$ cat src/rtl/signed_addsub_chunked.sv
// Signed adder/subtractor that ripples CHUNK bits per cycle through a registered
// carry, with overflow detection, optional saturation and a sticky overflow flag.
module signed_addsub_chunked #(
  parameter int unsigned WIDTH = 16,
  parameter int unsigned CHUNK = 4
) (
  input  logic             clk,
  input  logic             rst,
  input  logic             in_valid,
  output logic             in_ready,
  input  logic [WIDTH-1:0] a,
  input  logic [WIDTH-1:0] b,
  input  logic             sub,
  input  logic             sat,
  output logic             out_valid,
  input  logic             out_ready,
  output logic [WIDTH-1:0] s,
  output logic             cout,
  output logic             ov,
  output logic             ov_sticky,
  input  logic             ov_clr
);

  localparam int unsigned N    = WIDTH / CHUNK;
  localparam int unsigned IDXW = (N > 1) ? $clog2(N) : 1;
  localparam int unsigned CW   = CHUNK + 1;

  if ((WIDTH < 2) || (CHUNK == 0) || ((WIDTH % CHUNK) != 0)) begin : g_bad_params
    $error("signed_addsub_chunked: WIDTH must be >= 2 and a multiple of CHUNK");
  end

  typedef enum logic [1:0] {
    IDLE = 2'd0,
    CALC = 2'd1,
    DONE = 2'd2
  } state_t;

  state_t            state;
  state_t            state_nxt;
  logic [WIDTH-1:0]  a_q;
  logic [WIDTH-1:0]  b_q;
  logic [WIDTH-1:0]  res_q;
  logic              sat_q;
  logic              sign_a_q;
  logic              carry_q;
  logic [IDXW-1:0]   idx;

  logic              accept_c;
  logic              last_c;
  logic [CHUNK-1:0]  chunk_a_c;
  logic [CHUNK-1:0]  chunk_b_c;
  logic [CW-1:0]     chunk_sum_c;
  logic [WIDTH-1:0]  raw_c;
  logic [WIDTH-1:0]  sat_val_c;
  logic              ov_c;

  // One chunk of the ripple add, plus the full-width result on the final chunk
  always_comb begin
    accept_c    = (state == IDLE) && in_valid;
    last_c      = (state == CALC) && (idx == IDXW'(N - 1));
    chunk_a_c   = a_q[idx*CHUNK +: CHUNK];
    chunk_b_c   = b_q[idx*CHUNK +: CHUNK];
    chunk_sum_c = {1'b0, chunk_a_c} + {1'b0, chunk_b_c} + CW'(carry_q);
    raw_c       = res_q;
    raw_c[WIDTH-1 -: CHUNK] = chunk_sum_c[CHUNK-1:0];
    // Same-sign operands giving a different-sign sum == carry-in(MSB) xor carry-out
    ov_c        = (sign_a_q == b_q[WIDTH-1]) && (chunk_sum_c[CHUNK-1] != sign_a_q);
    sat_val_c   = sign_a_q ? {1'b1, {(WIDTH-1){1'b0}}} : {1'b0, {(WIDTH-1){1'b1}}};
  end

  always_comb begin
    state_nxt = state;
    case (state)
      IDLE:    if (in_valid)  state_nxt = CALC;
      CALC:    if (last_c)    state_nxt = DONE;
      DONE:    if (out_ready) state_nxt = IDLE;
      default:                state_nxt = IDLE;
    endcase
  end

  always_ff @(posedge clk) begin
    if (rst) begin
      state     <= IDLE;
      in_ready  <= 1'b1;
      out_valid <= 1'b0;
    end else begin
      state     <= state_nxt;
      in_ready  <= (state_nxt == IDLE);
      out_valid <= (state_nxt == DONE);
    end
  end

  always_ff @(posedge clk) begin
    if (rst) begin
      a_q       <= '0;
      b_q       <= '0;
      res_q     <= '0;
      sat_q     <= 1'b0;
      sign_a_q  <= 1'b0;
      carry_q   <= 1'b0;
      idx       <= '0;
      s         <= '0;
      cout      <= 1'b0;
      ov        <= 1'b0;
      ov_sticky <= 1'b0;
    end else begin
      if (accept_c) begin
        a_q      <= a;
        b_q      <= sub ? ~b : b;
        sat_q    <= sat;
        sign_a_q <= a[WIDTH-1];
        carry_q  <= sub;
        idx      <= '0;
      end else if (state == CALC) begin
        res_q[idx*CHUNK +: CHUNK] <= chunk_sum_c[CHUNK-1:0];
        carry_q <= chunk_sum_c[CHUNK];
        idx     <= idx + IDXW'(1);
        if (last_c) begin
          s    <= (sat_q && ov_c) ? sat_val_c : raw_c;
          cout <= chunk_sum_c[CHUNK];
          ov   <= ov_c;
        end
      end
      // A new overflow outranks a clear arriving on the same edge
      if (last_c && ov_c) begin
        ov_sticky <= 1'b1;
      end else if (ov_clr) begin
        ov_sticky <= 1'b0;
      end
    end
  end

endmodule

$ cat config.mk
export PLATFORM = asap7
export DESIGN_NAME = signed_addsub_chunked
export DESIGN_NICKNAME = d
export VERILOG_FILES = /design/src/rtl/signed_addsub_chunked.sv
export SDC_FILE = /design/constraint.sdc
export NUM_CORES = 1
export LEC_CHECK = 0
export BUFFER_PORTS_ARGS = -buffer_cell BUFx2_ASAP7_75t_R
export CAP_MARGIN = 30
export CORE_MARGIN = 1
export CORE_UTILIZATION = 51
export CORNER = BC
export CTS_CLUSTER_DIAMETER = 10
export DETAILED_ROUTE_END_ITERATION = 12
export PLACE_DENSITY = 0.82
export SYNTH_ARGS = -nofsm -noshare
export SYNTH_HDL_FRONTEND = slang
export SYNTH_SLANG_ARGS = --single-unit
export TNS_END_PERCENT = 30
$ cat constraint.sdc
# times in ps, capacitances in fF
create_clock -name clk -period 401 [get_ports clk]
set_input_delay 40.1 -clock clk [delete_from_list [all_inputs] [get_ports clk]]
set_output_delay 40.1 -clock clk [all_outputs]
set_load 5 [all_outputs]
==> results of run 1 <==
==> power by group through the flow <==
stage               Combinational (mW)  Sequential [mW]  Clock (mW)
floorplan                        0.130            0.300           0
global placement                 0.138            0.304           0
finish                           0.141            0.294       0.224
global route                     0.147            0.295       0.234
CTS                              0.140            0.294       0.225
detailed placement               0.140            0.304           0
==> state kept, by name (all words and copies together), names as in the netlist, 2 cells and up <==
name and flops:
a_q 16, b_q 16, s 16, res_q 12, idx 2
==> logic make-up after synthesis <==
group,share of synthesized area
AND/OR/NAND/NOR,0.217
AO/OA/AOI/OAI,0.275
buffers and inverters,0.0822
flip-flops,0.365
XOR/XNOR,0.0517
adder cells (fa/ha/maj),0.00965
==> path summary, 6_finish.rpt <==
path / slack (ps) / endpoint / from / cells after the start
hold / removal: 10 / ov_sticky / ov_clr / 3
setup / recovery: 51 / s[9] / idx[0] / 10
setup reg to reg: 51 / s[9] / idx[0] / 10
hold reg to reg: 47 / ov_sticky / ov_sticky / 2
==> worst max-delay path, cell delays in order (launching register included) <==
cell,delay (ps)
DFFHQNx1,76
INVx3,42
AO21x1,24
OR2x2,16
OA21x2,14
FAx1,32
INVx1,10
AO221x1,29
AOI22x1,30
AND3x2,41
OR3x2,18
==> metrics by stage <==
step	power [mW]	utilization	setup WS (ps)	hold slack, ps
5_1_grt	0.676	0.579	38.9	7.44
3_5_place_dp	0.444	0.559	52.6	46.2
3_3_place_gp	0.443	0.559	58.7	46.4
4_1_cts	0.660	0.579	54.4	9.80
6_report	0.659	0.579	50.8	10.2
2_1_floorplan	0.430	-	103	49.4
==> cell type report <==
class | count | area [um^2] | share of cell area
timing repair buffer | 63 | 4.71 | 0.0760
tap | 76 | 2.22 | 0.0358
sequential | 70 | 20.4 | 0.329
clock buffer | 14 | 1.95 | 0.0315
multi-input combinational | 275 | 30.9 | 0.499
inverter | 35 | 1.59 | 0.0257
clock inverter | 2 | 0.175 | 0.00282
==> per-layer routing <==
| metal | global-route usage | vias to the layer above | wire, um |
|---|---|---|---|
| M7 | 0 | - | 0 |
| M2 | 0.168 | 1963 | 359 |
| M6 | 0 | 0 | 0 |
| M4 | 0.0322 | 35 | 81 |
| M3 | 0.147 | 194 | 449 |
| M1 | - | 1509 | - |
| M5 | 0.0203 | 0 | 28 |
==> cells in the mapped netlist (2+ instances only) <==
cell	number	area share
OR3x2	10	0.018
AOI22x1	3	0.0078
NOR2x1	17	0.027
BUFx6f	4	0.010
OAI21x1	3	0.0063
AND4x1	4	0.0073
AO22x1	2	0.0047
AND3x1	3	0.0047
BUFx3	3	0.0047
AO32x1	3	0.0063
OA21x2	9	0.016
XOR2x2	16	0.046
OR3x1	22	0.034
BUFx2	28	0.037
OR2x2	7	0.011
AO21x1	10	0.016
AOI211x1	7	0.022
OA211x2	50	0.10
FAx1	2	0.0073
AO211x2	10	0.042
INVx1	33	0.026
XNOR2x2	2	0.0057
INVx3	2	0.0026
AOI21x1	15	0.031
NAND2x1	53	0.083
AO221x1	6	0.016
DFFHQNx1	70	0.37
AND2x2	16	0.025
==> summary.md, run 1 <==
| Metric | Value |
|---|---|
| P_int | `0.475 mW` |
| Setup TNS | `0 ps` |
| Antenna Cells | `0` |
| Seq/Total Area, Yosys | `0.365` |
| Root Driver | `BUFx2` |
| Combinational Power Share | `0.214` |
| Worst setup EP type | `register` |
| Synth unique cells | `34` |
| Final worst path period share | `0.873` |
| Rel. slew slack | `0.594` |
| Cells resized by post-CTS repair | `0` |
| Largest net degree at the start of global routing | `40` |
| Crit start category | `register` |
| Hold-fix buffers, CTS | `0` |
| H-tree depth | `3` |
| Cells after synthesis | `416` |
| Main synth FF type | `DFFHQNx1` |
| Final setup fails | `0` |
| Unrepaired setup endpoints after global routing | `false` |
| Ys async rst share | `0` |
| Drt wl/cell | `1.72 um` |
| Final Cell Area | `62.0 um^2` |
| Synth warn | `1` |
| Peak VDD IR | `4100 uV` |
| Worst Max-Slew Pin Slew | `130 ps` |
| Crit path DAT | `391 ps` |
| Seq cells post-synth | `70` |
| Initial core utilization | `0.523` |
| Cell Area, Placed | `59.8 um^2` |
| Clock skew | `4.30 ps` |
| Setup CP Type | `register to register` |
| Psw | `0.185 mW` |
| Die X | `12.5 um` |
| Crit path max fanout | `25` |
| Worst min path class | `input pin to register` |
| Status | `finished clean` |
| Most common cell after layout, fill and taps aside | `DFFHQNx1` |
| CP required | `442 ps` |
| Ports | `60` |
| Sw Share | `0.280` |
| Final slew viol count | `0` |
| Netlist Area Pre-Place | `55.9 um^2` |
| Dpl cells | `519` |
| Max Cap Violations | `0` |
| CTS tree | `done` |
| Routed WL | `918 um` |
| First-pass GRT wire length | `1540 um` |
| Filler cell count | `532` |
| Share of cells above drive strength 1 | `0.449` |
| DRC | `0` |
| Post CTS Setup Buffer Count | `0` |
| Power density cells | `10,600 mW/mm^2` |
| Port Buffers | `59` |
| Iteration-0 DRC Markers | `106` |
| Minimum clock period after layout | `350 ps` |
| Area growth, synth to finish | `10.9%` |
| Final cell count without fillers | `535` |
| Max Root-Sink Buffers | `2` |
| Fin nets | `495` |
| Final hold vios | `0` |
| Via density | `6.92` |
| TritonRoute pass-1 iters | `4` |
| Clock power share | `0.340` |
| Area of the die | `155 um^2` |
| DP HPWL | `690 um` |
| Highest Clock Rate | `2860 MHz` |
| Worst skew pair latency | `47 ps` |
| GRT Overall Usage | `0.0751` |
| DRT antenna net count | `0` |
| CTS sink count | `70` |
| Syn Area/Cell | `0.134 um^2` |
| Routability Congestion | `0.559` |
| Die Y | `12.5 um` |
| Total global routing overflow | `0` |
| Syn nets | `457` |
| Leakage | `39.5 nW` |
| Total CTS buffers | `9` |
| DR vias | `3,701` |
| FP Rows | `38` |
| Most frequent cells in the layout | `DFFHQNx1 (70), BUFx2 (69), NAND2x1 (53)` |
| Worst-path clk slew | `27 ps` |
| Area of the core | `107 um^2` |
| Register share of total power | `0.446` |
| Vias in the first global route | `3,439` |
No activity file was read; power rests on OpenSTA's default activity.
==> run 2, diff against run 1 <==
- CTS_BUF_LIST: not set -> BUFx16f_ASAP7_75t_R
- CTS_CLUSTER_SIZE: not set -> 28
==> run 2 against run 1 <==
Compared with the run above: sequential cell count is the same; global-route usage rose by 0.22 points; sequential power up 1%; largest cell class unchanged; critical endpoint unchanged; fmax shrank 0.68%; clock power grew 69%; hold slack improved by 13 ps; final cell count is the same; setup slack got worse by 2.4 ps.
==> summary.md, run 2 (synthesis results as in run 1) <==
| Metric | Value |
|---|---|
| CTS sink count | `70 (unchanged)` |
| Final cell count without fillers | `535 (unchanged)` |
| Setup crit start | `idx[0] (unchanged)` |
| Final worst path period share | `0.879 (was 0.873)` |
| Via density | `6.89 (was 6.92)` |
| Antenna Cells | `0 (unchanged)` |
| FP Rows | `38 (unchanged)` |
| Power density cells | `12,800 mW/mm^2 (was 10,600 mW/mm^2)` |
| Most common cell after layout, fill and taps aside | `DFFHQNx1 (unchanged)` |
| Max Root-Sink Buffers | `2 (unchanged)` |
| Unrepaired setup endpoints after global routing | `false (unchanged)` |
| Total global routing overflow | `0 (unchanged)` |
| Minimum clock period after layout | `353 ps (was 350 ps)` |
| Routability Congestion | `0.559 (unchanged)` |
| CTS tree | `done (unchanged)` |
| Area growth, synth to finish | `14.0% (was 10.9%)` |
| Worst hold slack | `23.2 ps (was 10.2 ps)` |
| DP HPWL | `690 um (unchanged)` |
| Setup CP Type | `register to register (unchanged)` |
| Die X | `12.5 um (unchanged)` |
| Peak VDD IR | `5240 uV (was 4100 uV)` |
| Fin nets | `495 (unchanged)` |
| First-pass GRT wire length | `1550 um (was 1540 um)` |
| Crit path DAT | `379 ps (was 391 ps)` |
| Top flop regs | `a_q: 16 flops, b_q: 16 flops, s: 16 flops (unchanged)` |
| H-tree depth | `3 (unchanged)` |
| Ports | `60 (unchanged)` |
| Iteration-0 DRC Markers | `122 (was 106)` |
| Worst min path class | `input pin to register (unchanged)` |
| Root Driver | `BUFx16f (was BUFx2)` |
| Final slew viol count | `0 (unchanged)` |
| Cells resized by post-CTS repair | `0 (unchanged)` |
| DRT antenna net count | `0 (unchanged)` |
| Placement Setup Slack | `52.6 ps (unchanged)` |
| CP endpoint | `s[9] (unchanged)` |
| Share of cells above drive strength 1 | `0.447 (was 0.449)` |
| Total CTS buffers | `9 (unchanged)` |
| Leakage | `41.5 nW (was 39.5 nW)` |
| Worst Max-Slew Pin Slew | `133 ps (was 130 ps)` |
| Dpl cells | `519 (unchanged)` |
| Highest Clock Rate | `2840 MHz (was 2860 MHz)` |
| Area of the core | `107 um^2 (unchanged)` |
| Reg-to-reg slack, setup | `48 ps (was 51 ps)` |
| Worst reg2reg path depth | `10 (unchanged)` |
| Initial core utilization | `0.523 (unchanged)` |
| Hold-fix buffers, CTS | `0 (unchanged)` |
| Clock skew | `3.32 ps (was 4.30 ps)` |
| Crit path max fanout | `25 (unchanged)` |
| Port Buffers | `59 (unchanged)` |
| Worst skew pair latency | `37 ps (was 47 ps)` |
| Most frequent cells in the layout | `DFFHQNx1 (70), BUFx2 (59), NAND2x1 (53) (was DFFHQNx1 (70), BUFx2 (69), NAND2x1 (53))` |
| CP required | `427 ps (was 442 ps)` |
| Final WS setup | `48.4 ps (was 50.8 ps)` |
| Final setup fails | `0 (unchanged)` |
| Critical R2R Launch | `idx[0] (unchanged)` |
| Tot Pwr | `0.817 mW (was 0.659 mW)` |
| Vias in the first global route | `3,481 (was 3,439)` |
| Routed WL | `937 um (was 918 um)` |
| Setup TNS | `0 ps (unchanged)` |
| Worst setup EP type | `register (unchanged)` |
| TritonRoute pass-1 iters | `4 (unchanged)` |
| Area of the die | `155 um^2 (unchanged)` |
| Crit start category | `register (unchanged)` |
| Post CTS Setup Buffer Count | `0 (unchanged)` |
| Largest net degree at the start of global routing | `40 (unchanged)` |
| Drt wl/cell | `1.75 um (was 1.72 um)` |
| Die Y | `12.5 um (unchanged)` |
| Final hold vios | `0 (unchanged)` |
| Rel. slew slack | `0.584 (was 0.594)` |
| DRC | `0 (unchanged)` |
| Max Cap Violations | `0 (unchanged)` |
| GRT Overall Usage | `0.0773 (was 0.0751)` |
| Status | `finished clean (unchanged)` |
| DR vias | `3,684 (was 3,701)` |
| R2r endpoint | `s[9] (unchanged)` |
| Worst-path clk slew | `9 ps (was 27 ps)` |
run 2: changes by cell type in the layout (fill, tap and decap cells not counted):
cell | before | now
INVx2 | 0 | 2
BUFx24 | 2 | 0
INVx1 | 33 | 34
BUFx16f | 0 | 11
BUFx12 | 1 | 0
BUFx4f | 1 | 0
BUFx2 | 69 | 59
run 2: area by class of cell:
class / instances / area (um^2)
fill: 518 / 43.2
multi-input combinational: 275 / 30.9
sequential: 70 / 20.4
timing repair buffer: 63 / 4.71
clock buffer: 11 / 3.53
tap: 76 / 2.22
inverter: 35 / 1.59
clock inverter: 5 / 0.335
run 2: worst min-delay path by stage:
stage	start	endpoint	slack [ps]	depth (start not counted)
detailed placement	ov_sticky	ov_sticky	46	2
floorplan	out_ready	out_valid	49	2
CTS	a[1]	a_q[1]	21	2
finish	ov_clr	ov_sticky	23	3
global route	ov_clr	ov_sticky	21	3
global placement	ov_sticky	ov_sticky	46	2
run 2: critical path, stage by stage (launching register included):
cell      delay (ps)
DFFHQNx1          73
INVx3             44
AO21x1            24
OR2x2             16
OA21x2            14
FAx1              32
INVx1             10
AO221x1           29
AOI22x1           31
AND3x2            42
OR3x2             18
run 2: per-stage QoR:
stage               cell area [um^2]   util
floorplan                       55.9      -
global placement                59.8  0.559
detailed placement              59.8  0.559
CTS                             63.7  0.596
global route                    63.7  0.596
finish                          63.7  0.596
run 2: metal layers:
layer  wire length [um]  vias up  part of all wire  GRT usage
M2                  360     1954              0.38      0.169
M1                    -     1509                 -          -
M6                    0        0                 0          0
M4                   84       35             0.090     0.0353
M7                    0        -                 0          0
M5                   29        0             0.031     0.0236
M3                  462      186              0.49      0.151
run 2: report_power, final:
group	switching [mW]	internal (mW)
registers	0.0143	0.284
logic	0.0713	0.0696
clock network	0.125	0.253
total	0.211	0.607
==> run 3, diff against run 2 <==
- SETUP_SLACK_MARGIN: not set -> 50.0
==> run 3 against run 2 <==
Compared with the run above: via count is the same; setup slack improved by 20 ps; highest routed layer unchanged; hold slack is the same; global-route usage stayed put.
==> summary.md, run 3 (synthesis results as in run 1) <==
| Metric | Value |
|---|---|
| Crit path max fanout | `25 (unchanged)` |
| Final cell count without fillers | `535 (unchanged)` |
| Cells along the critical path | `INVx3 -> AO21x1 -> OR2x2 -> OA21x2 -> FAx1 -> INVx1 -> AO221x1 -> AOI22x1 -> AND3x2 -> OR3x2 (unchanged)` |
| Slowest CP cell | `DFFHQNx2 (was DFFHQNx1)` |
| H-tree depth | `3 (unchanged)` |
| Stages on worst setup path | `10 (unchanged)` |
| Area of the core | `107 um^2 (unchanged)` |
| Ports | `60 (unchanged)` |
| Port Buffers | `59 (unchanged)` |
| M4 routed WL | `84 um (unchanged)` |
| Area growth, synth to finish | `14.0% (about the same)` |
| Highest Clock Rate | `3010 MHz (was 2840 MHz)` |
| CP required | `427 ps (about the same)` |
| Clock skew | `3.32 ps (unchanged)` |
| Critical R2R Launch | `idx[0] (unchanged)` |
| Share of cells above drive strength 1 | `0.449 (was 0.447)` |
| DP HPWL | `690 um (unchanged)` |
| Area of the die | `155 um^2 (unchanged)` |
| CP top delay family | `compound AO/OA/AOI/OAI gates (unchanged)` |
| Max Cap Violations | `0 (unchanged)` |
| Reg-to-reg slack, setup | `68 ps (was 48 ps)` |
| DR vias | `3,684 (unchanged)` |
| Final worst path period share | `0.829 (was 0.879)` |
| Via density | `6.89 (unchanged)` |
| Routability Congestion | `0.559 (unchanged)` |
| Largest net degree at the start of global routing | `40 (unchanged)` |
| Die X | `12.5 um (unchanged)` |
| Minimum clock period after layout | `333 ps (was 353 ps)` |
| Worst skew pair latency | `37 ps (about the same)` |
| Root Driver | `BUFx16f (unchanged)` |
| Total CTS buffers | `9 (unchanged)` |
| Worst-path clk slew | `9 ps (about the same)` |
| GRT Overall Usage | `0.0773 (unchanged)` |
| Drt wl/cell | `1.75 um (unchanged)` |
| Max Root-Sink Buffers | `2 (unchanged)` |
| Peak VDD IR | `5240 uV (about the same)` |
| TritonRoute pass-1 iters | `4 (unchanged)` |
| CTS sink count | `70 (unchanged)` |
| Status | `finished clean (unchanged)` |
| Final core area utilization | `0.596 (about the same)` |
| Antenna Cells | `0 (unchanged)` |
| M2 WL | `360 um (unchanged)` |
| Crit start category | `register (unchanged)` |
| Placement Setup Slack | `52.6 ps (unchanged)` |
| Top flop regs | `a_q: 16 flops, b_q: 16 flops, s: 16 flops (unchanged)` |
| Cells resized by post-CTS repair | `0 (unchanged)` |
| DRT antenna net count | `0 (unchanged)` |
| Rel. slew slack | `0.584 (unchanged)` |
| Die Y | `12.5 um (unchanged)` |
| Worst Max-Slew Pin Slew | `133 ps (unchanged)` |
| Final setup fails | `0 (unchanged)` |
| Most common cell after layout, fill and taps aside | `DFFHQNx1 (unchanged)` |
| Dpl cells | `519 (unchanged)` |
| Worst hold stages | `3 (unchanged)` |
| Hold-fix buffers, CTS | `0 (unchanged)` |
| Leakage | `41.5 nW (about the same)` |
| Initial core utilization | `0.523 (unchanged)` |
| Post CTS Setup Buffer Count | `0 (unchanged)` |
| M3 wire length | `462 um (unchanged)` |
| Worst setup EP type | `register (unchanged)` |
| Most frequent cells in the layout | `DFFHQNx1 (69), BUFx2 (59), NAND2x1 (53) (was DFFHQNx1 (70), BUFx2 (59), NAND2x1 (53))` |
| Final WS setup | `68.4 ps (was 48.4 ps)` |
| HP Start | `ov_clr (unchanged)` |
| WP buf/inv | `2 (unchanged)` |
| DRC | `0 (unchanged)` |
| Total global routing overflow | `0 (unchanged)` |
| Unrepaired setup endpoints after global routing | `false (unchanged)` |
| FP Rows | `38 (unchanged)` |
| Vias in the first global route | `3,481 (unchanged)` |
| Setup crit start | `idx[0] (unchanged)` |
| Max incr delay on CP | `62 ps (was 73 ps)` |
| Final hold vios | `0 (unchanged)` |
| Setup TNS | `0 ps (unchanged)` |
| Crit path DAT | `359 ps (was 379 ps)` |
| Power density cells | `12,800 mW/mm^2 (about the same)` |
| Worst reg2reg path depth | `10 (unchanged)` |
| Routed WL | `937 um (unchanged)` |
| Setup CP Type | `register to register (unchanged)` |
| Iteration-0 DRC Markers | `122 (unchanged)` |
| CTS tree | `done (unchanged)` |
| First-pass GRT wire length | `1550 um (unchanged)` |
| Tot Pwr | `0.817 mW (about the same)` |
| Fin nets | `495 (unchanged)` |
| Final slew viol count | `0 (unchanged)` |
| Worst min path class | `input pin to register (unchanged)` |
-- run 3: worst paths after layout --
| check | end |
|---|---|
| hold / removal | ov_sticky |
| hold reg to reg | ov_sticky |
| setup / recovery | s[9] |
| setup reg to reg | s[9] |
-- run 3: worst min-delay path: cells and delay by family --
| kind | cells | cell delay [ps] |
|---|---|---|
| compound gates | 1 | 16 |
| buf+inv | 2 | 14 |
-- run 3: report_power, final --
part,internal [mW],total (mW),switching [mW]
registers,0.284,0.298,0.0143
clock network,0.253,0.378,0.125
logic,0.0695,0.141,0.0713
total,0.607,0.817,0.211
-- run 3: layout make-up --
class	instances	area (um^2)
Clock buffer	11	3.53
Fill cell	517	43.2
Tap cell	76	2.22
Sequential cell	70	20.4
Inverter	35	1.59
Clock inverter	5	0.335
Multi-Input combinational cell	275	30.9
Timing Repair Buffer	63	4.71
-- run 3: metal layers --
metal / vias to the layer above / global-route usage / share of wire
M3: 186 / 0.151 / 0.49
M4: 35 / 0.0353 / 0.090
M1: 1509 / - / -
M5: 0 / 0.0236 / 0.031
M7: - / 0 / 0
M2: 1954 / 0.169 / 0.38
M6: 0 / 0 / 0
-- run 3: through the flow --
stage                     hold WS, ps  cell area [um^2]
final                            23.2              63.7
after global routing             20.7              63.7
after detailed placement         46.2              59.8
after CTS                        20.6              63.7
after floorplan                  49.4              55.9
after global placement           46.4              59.8
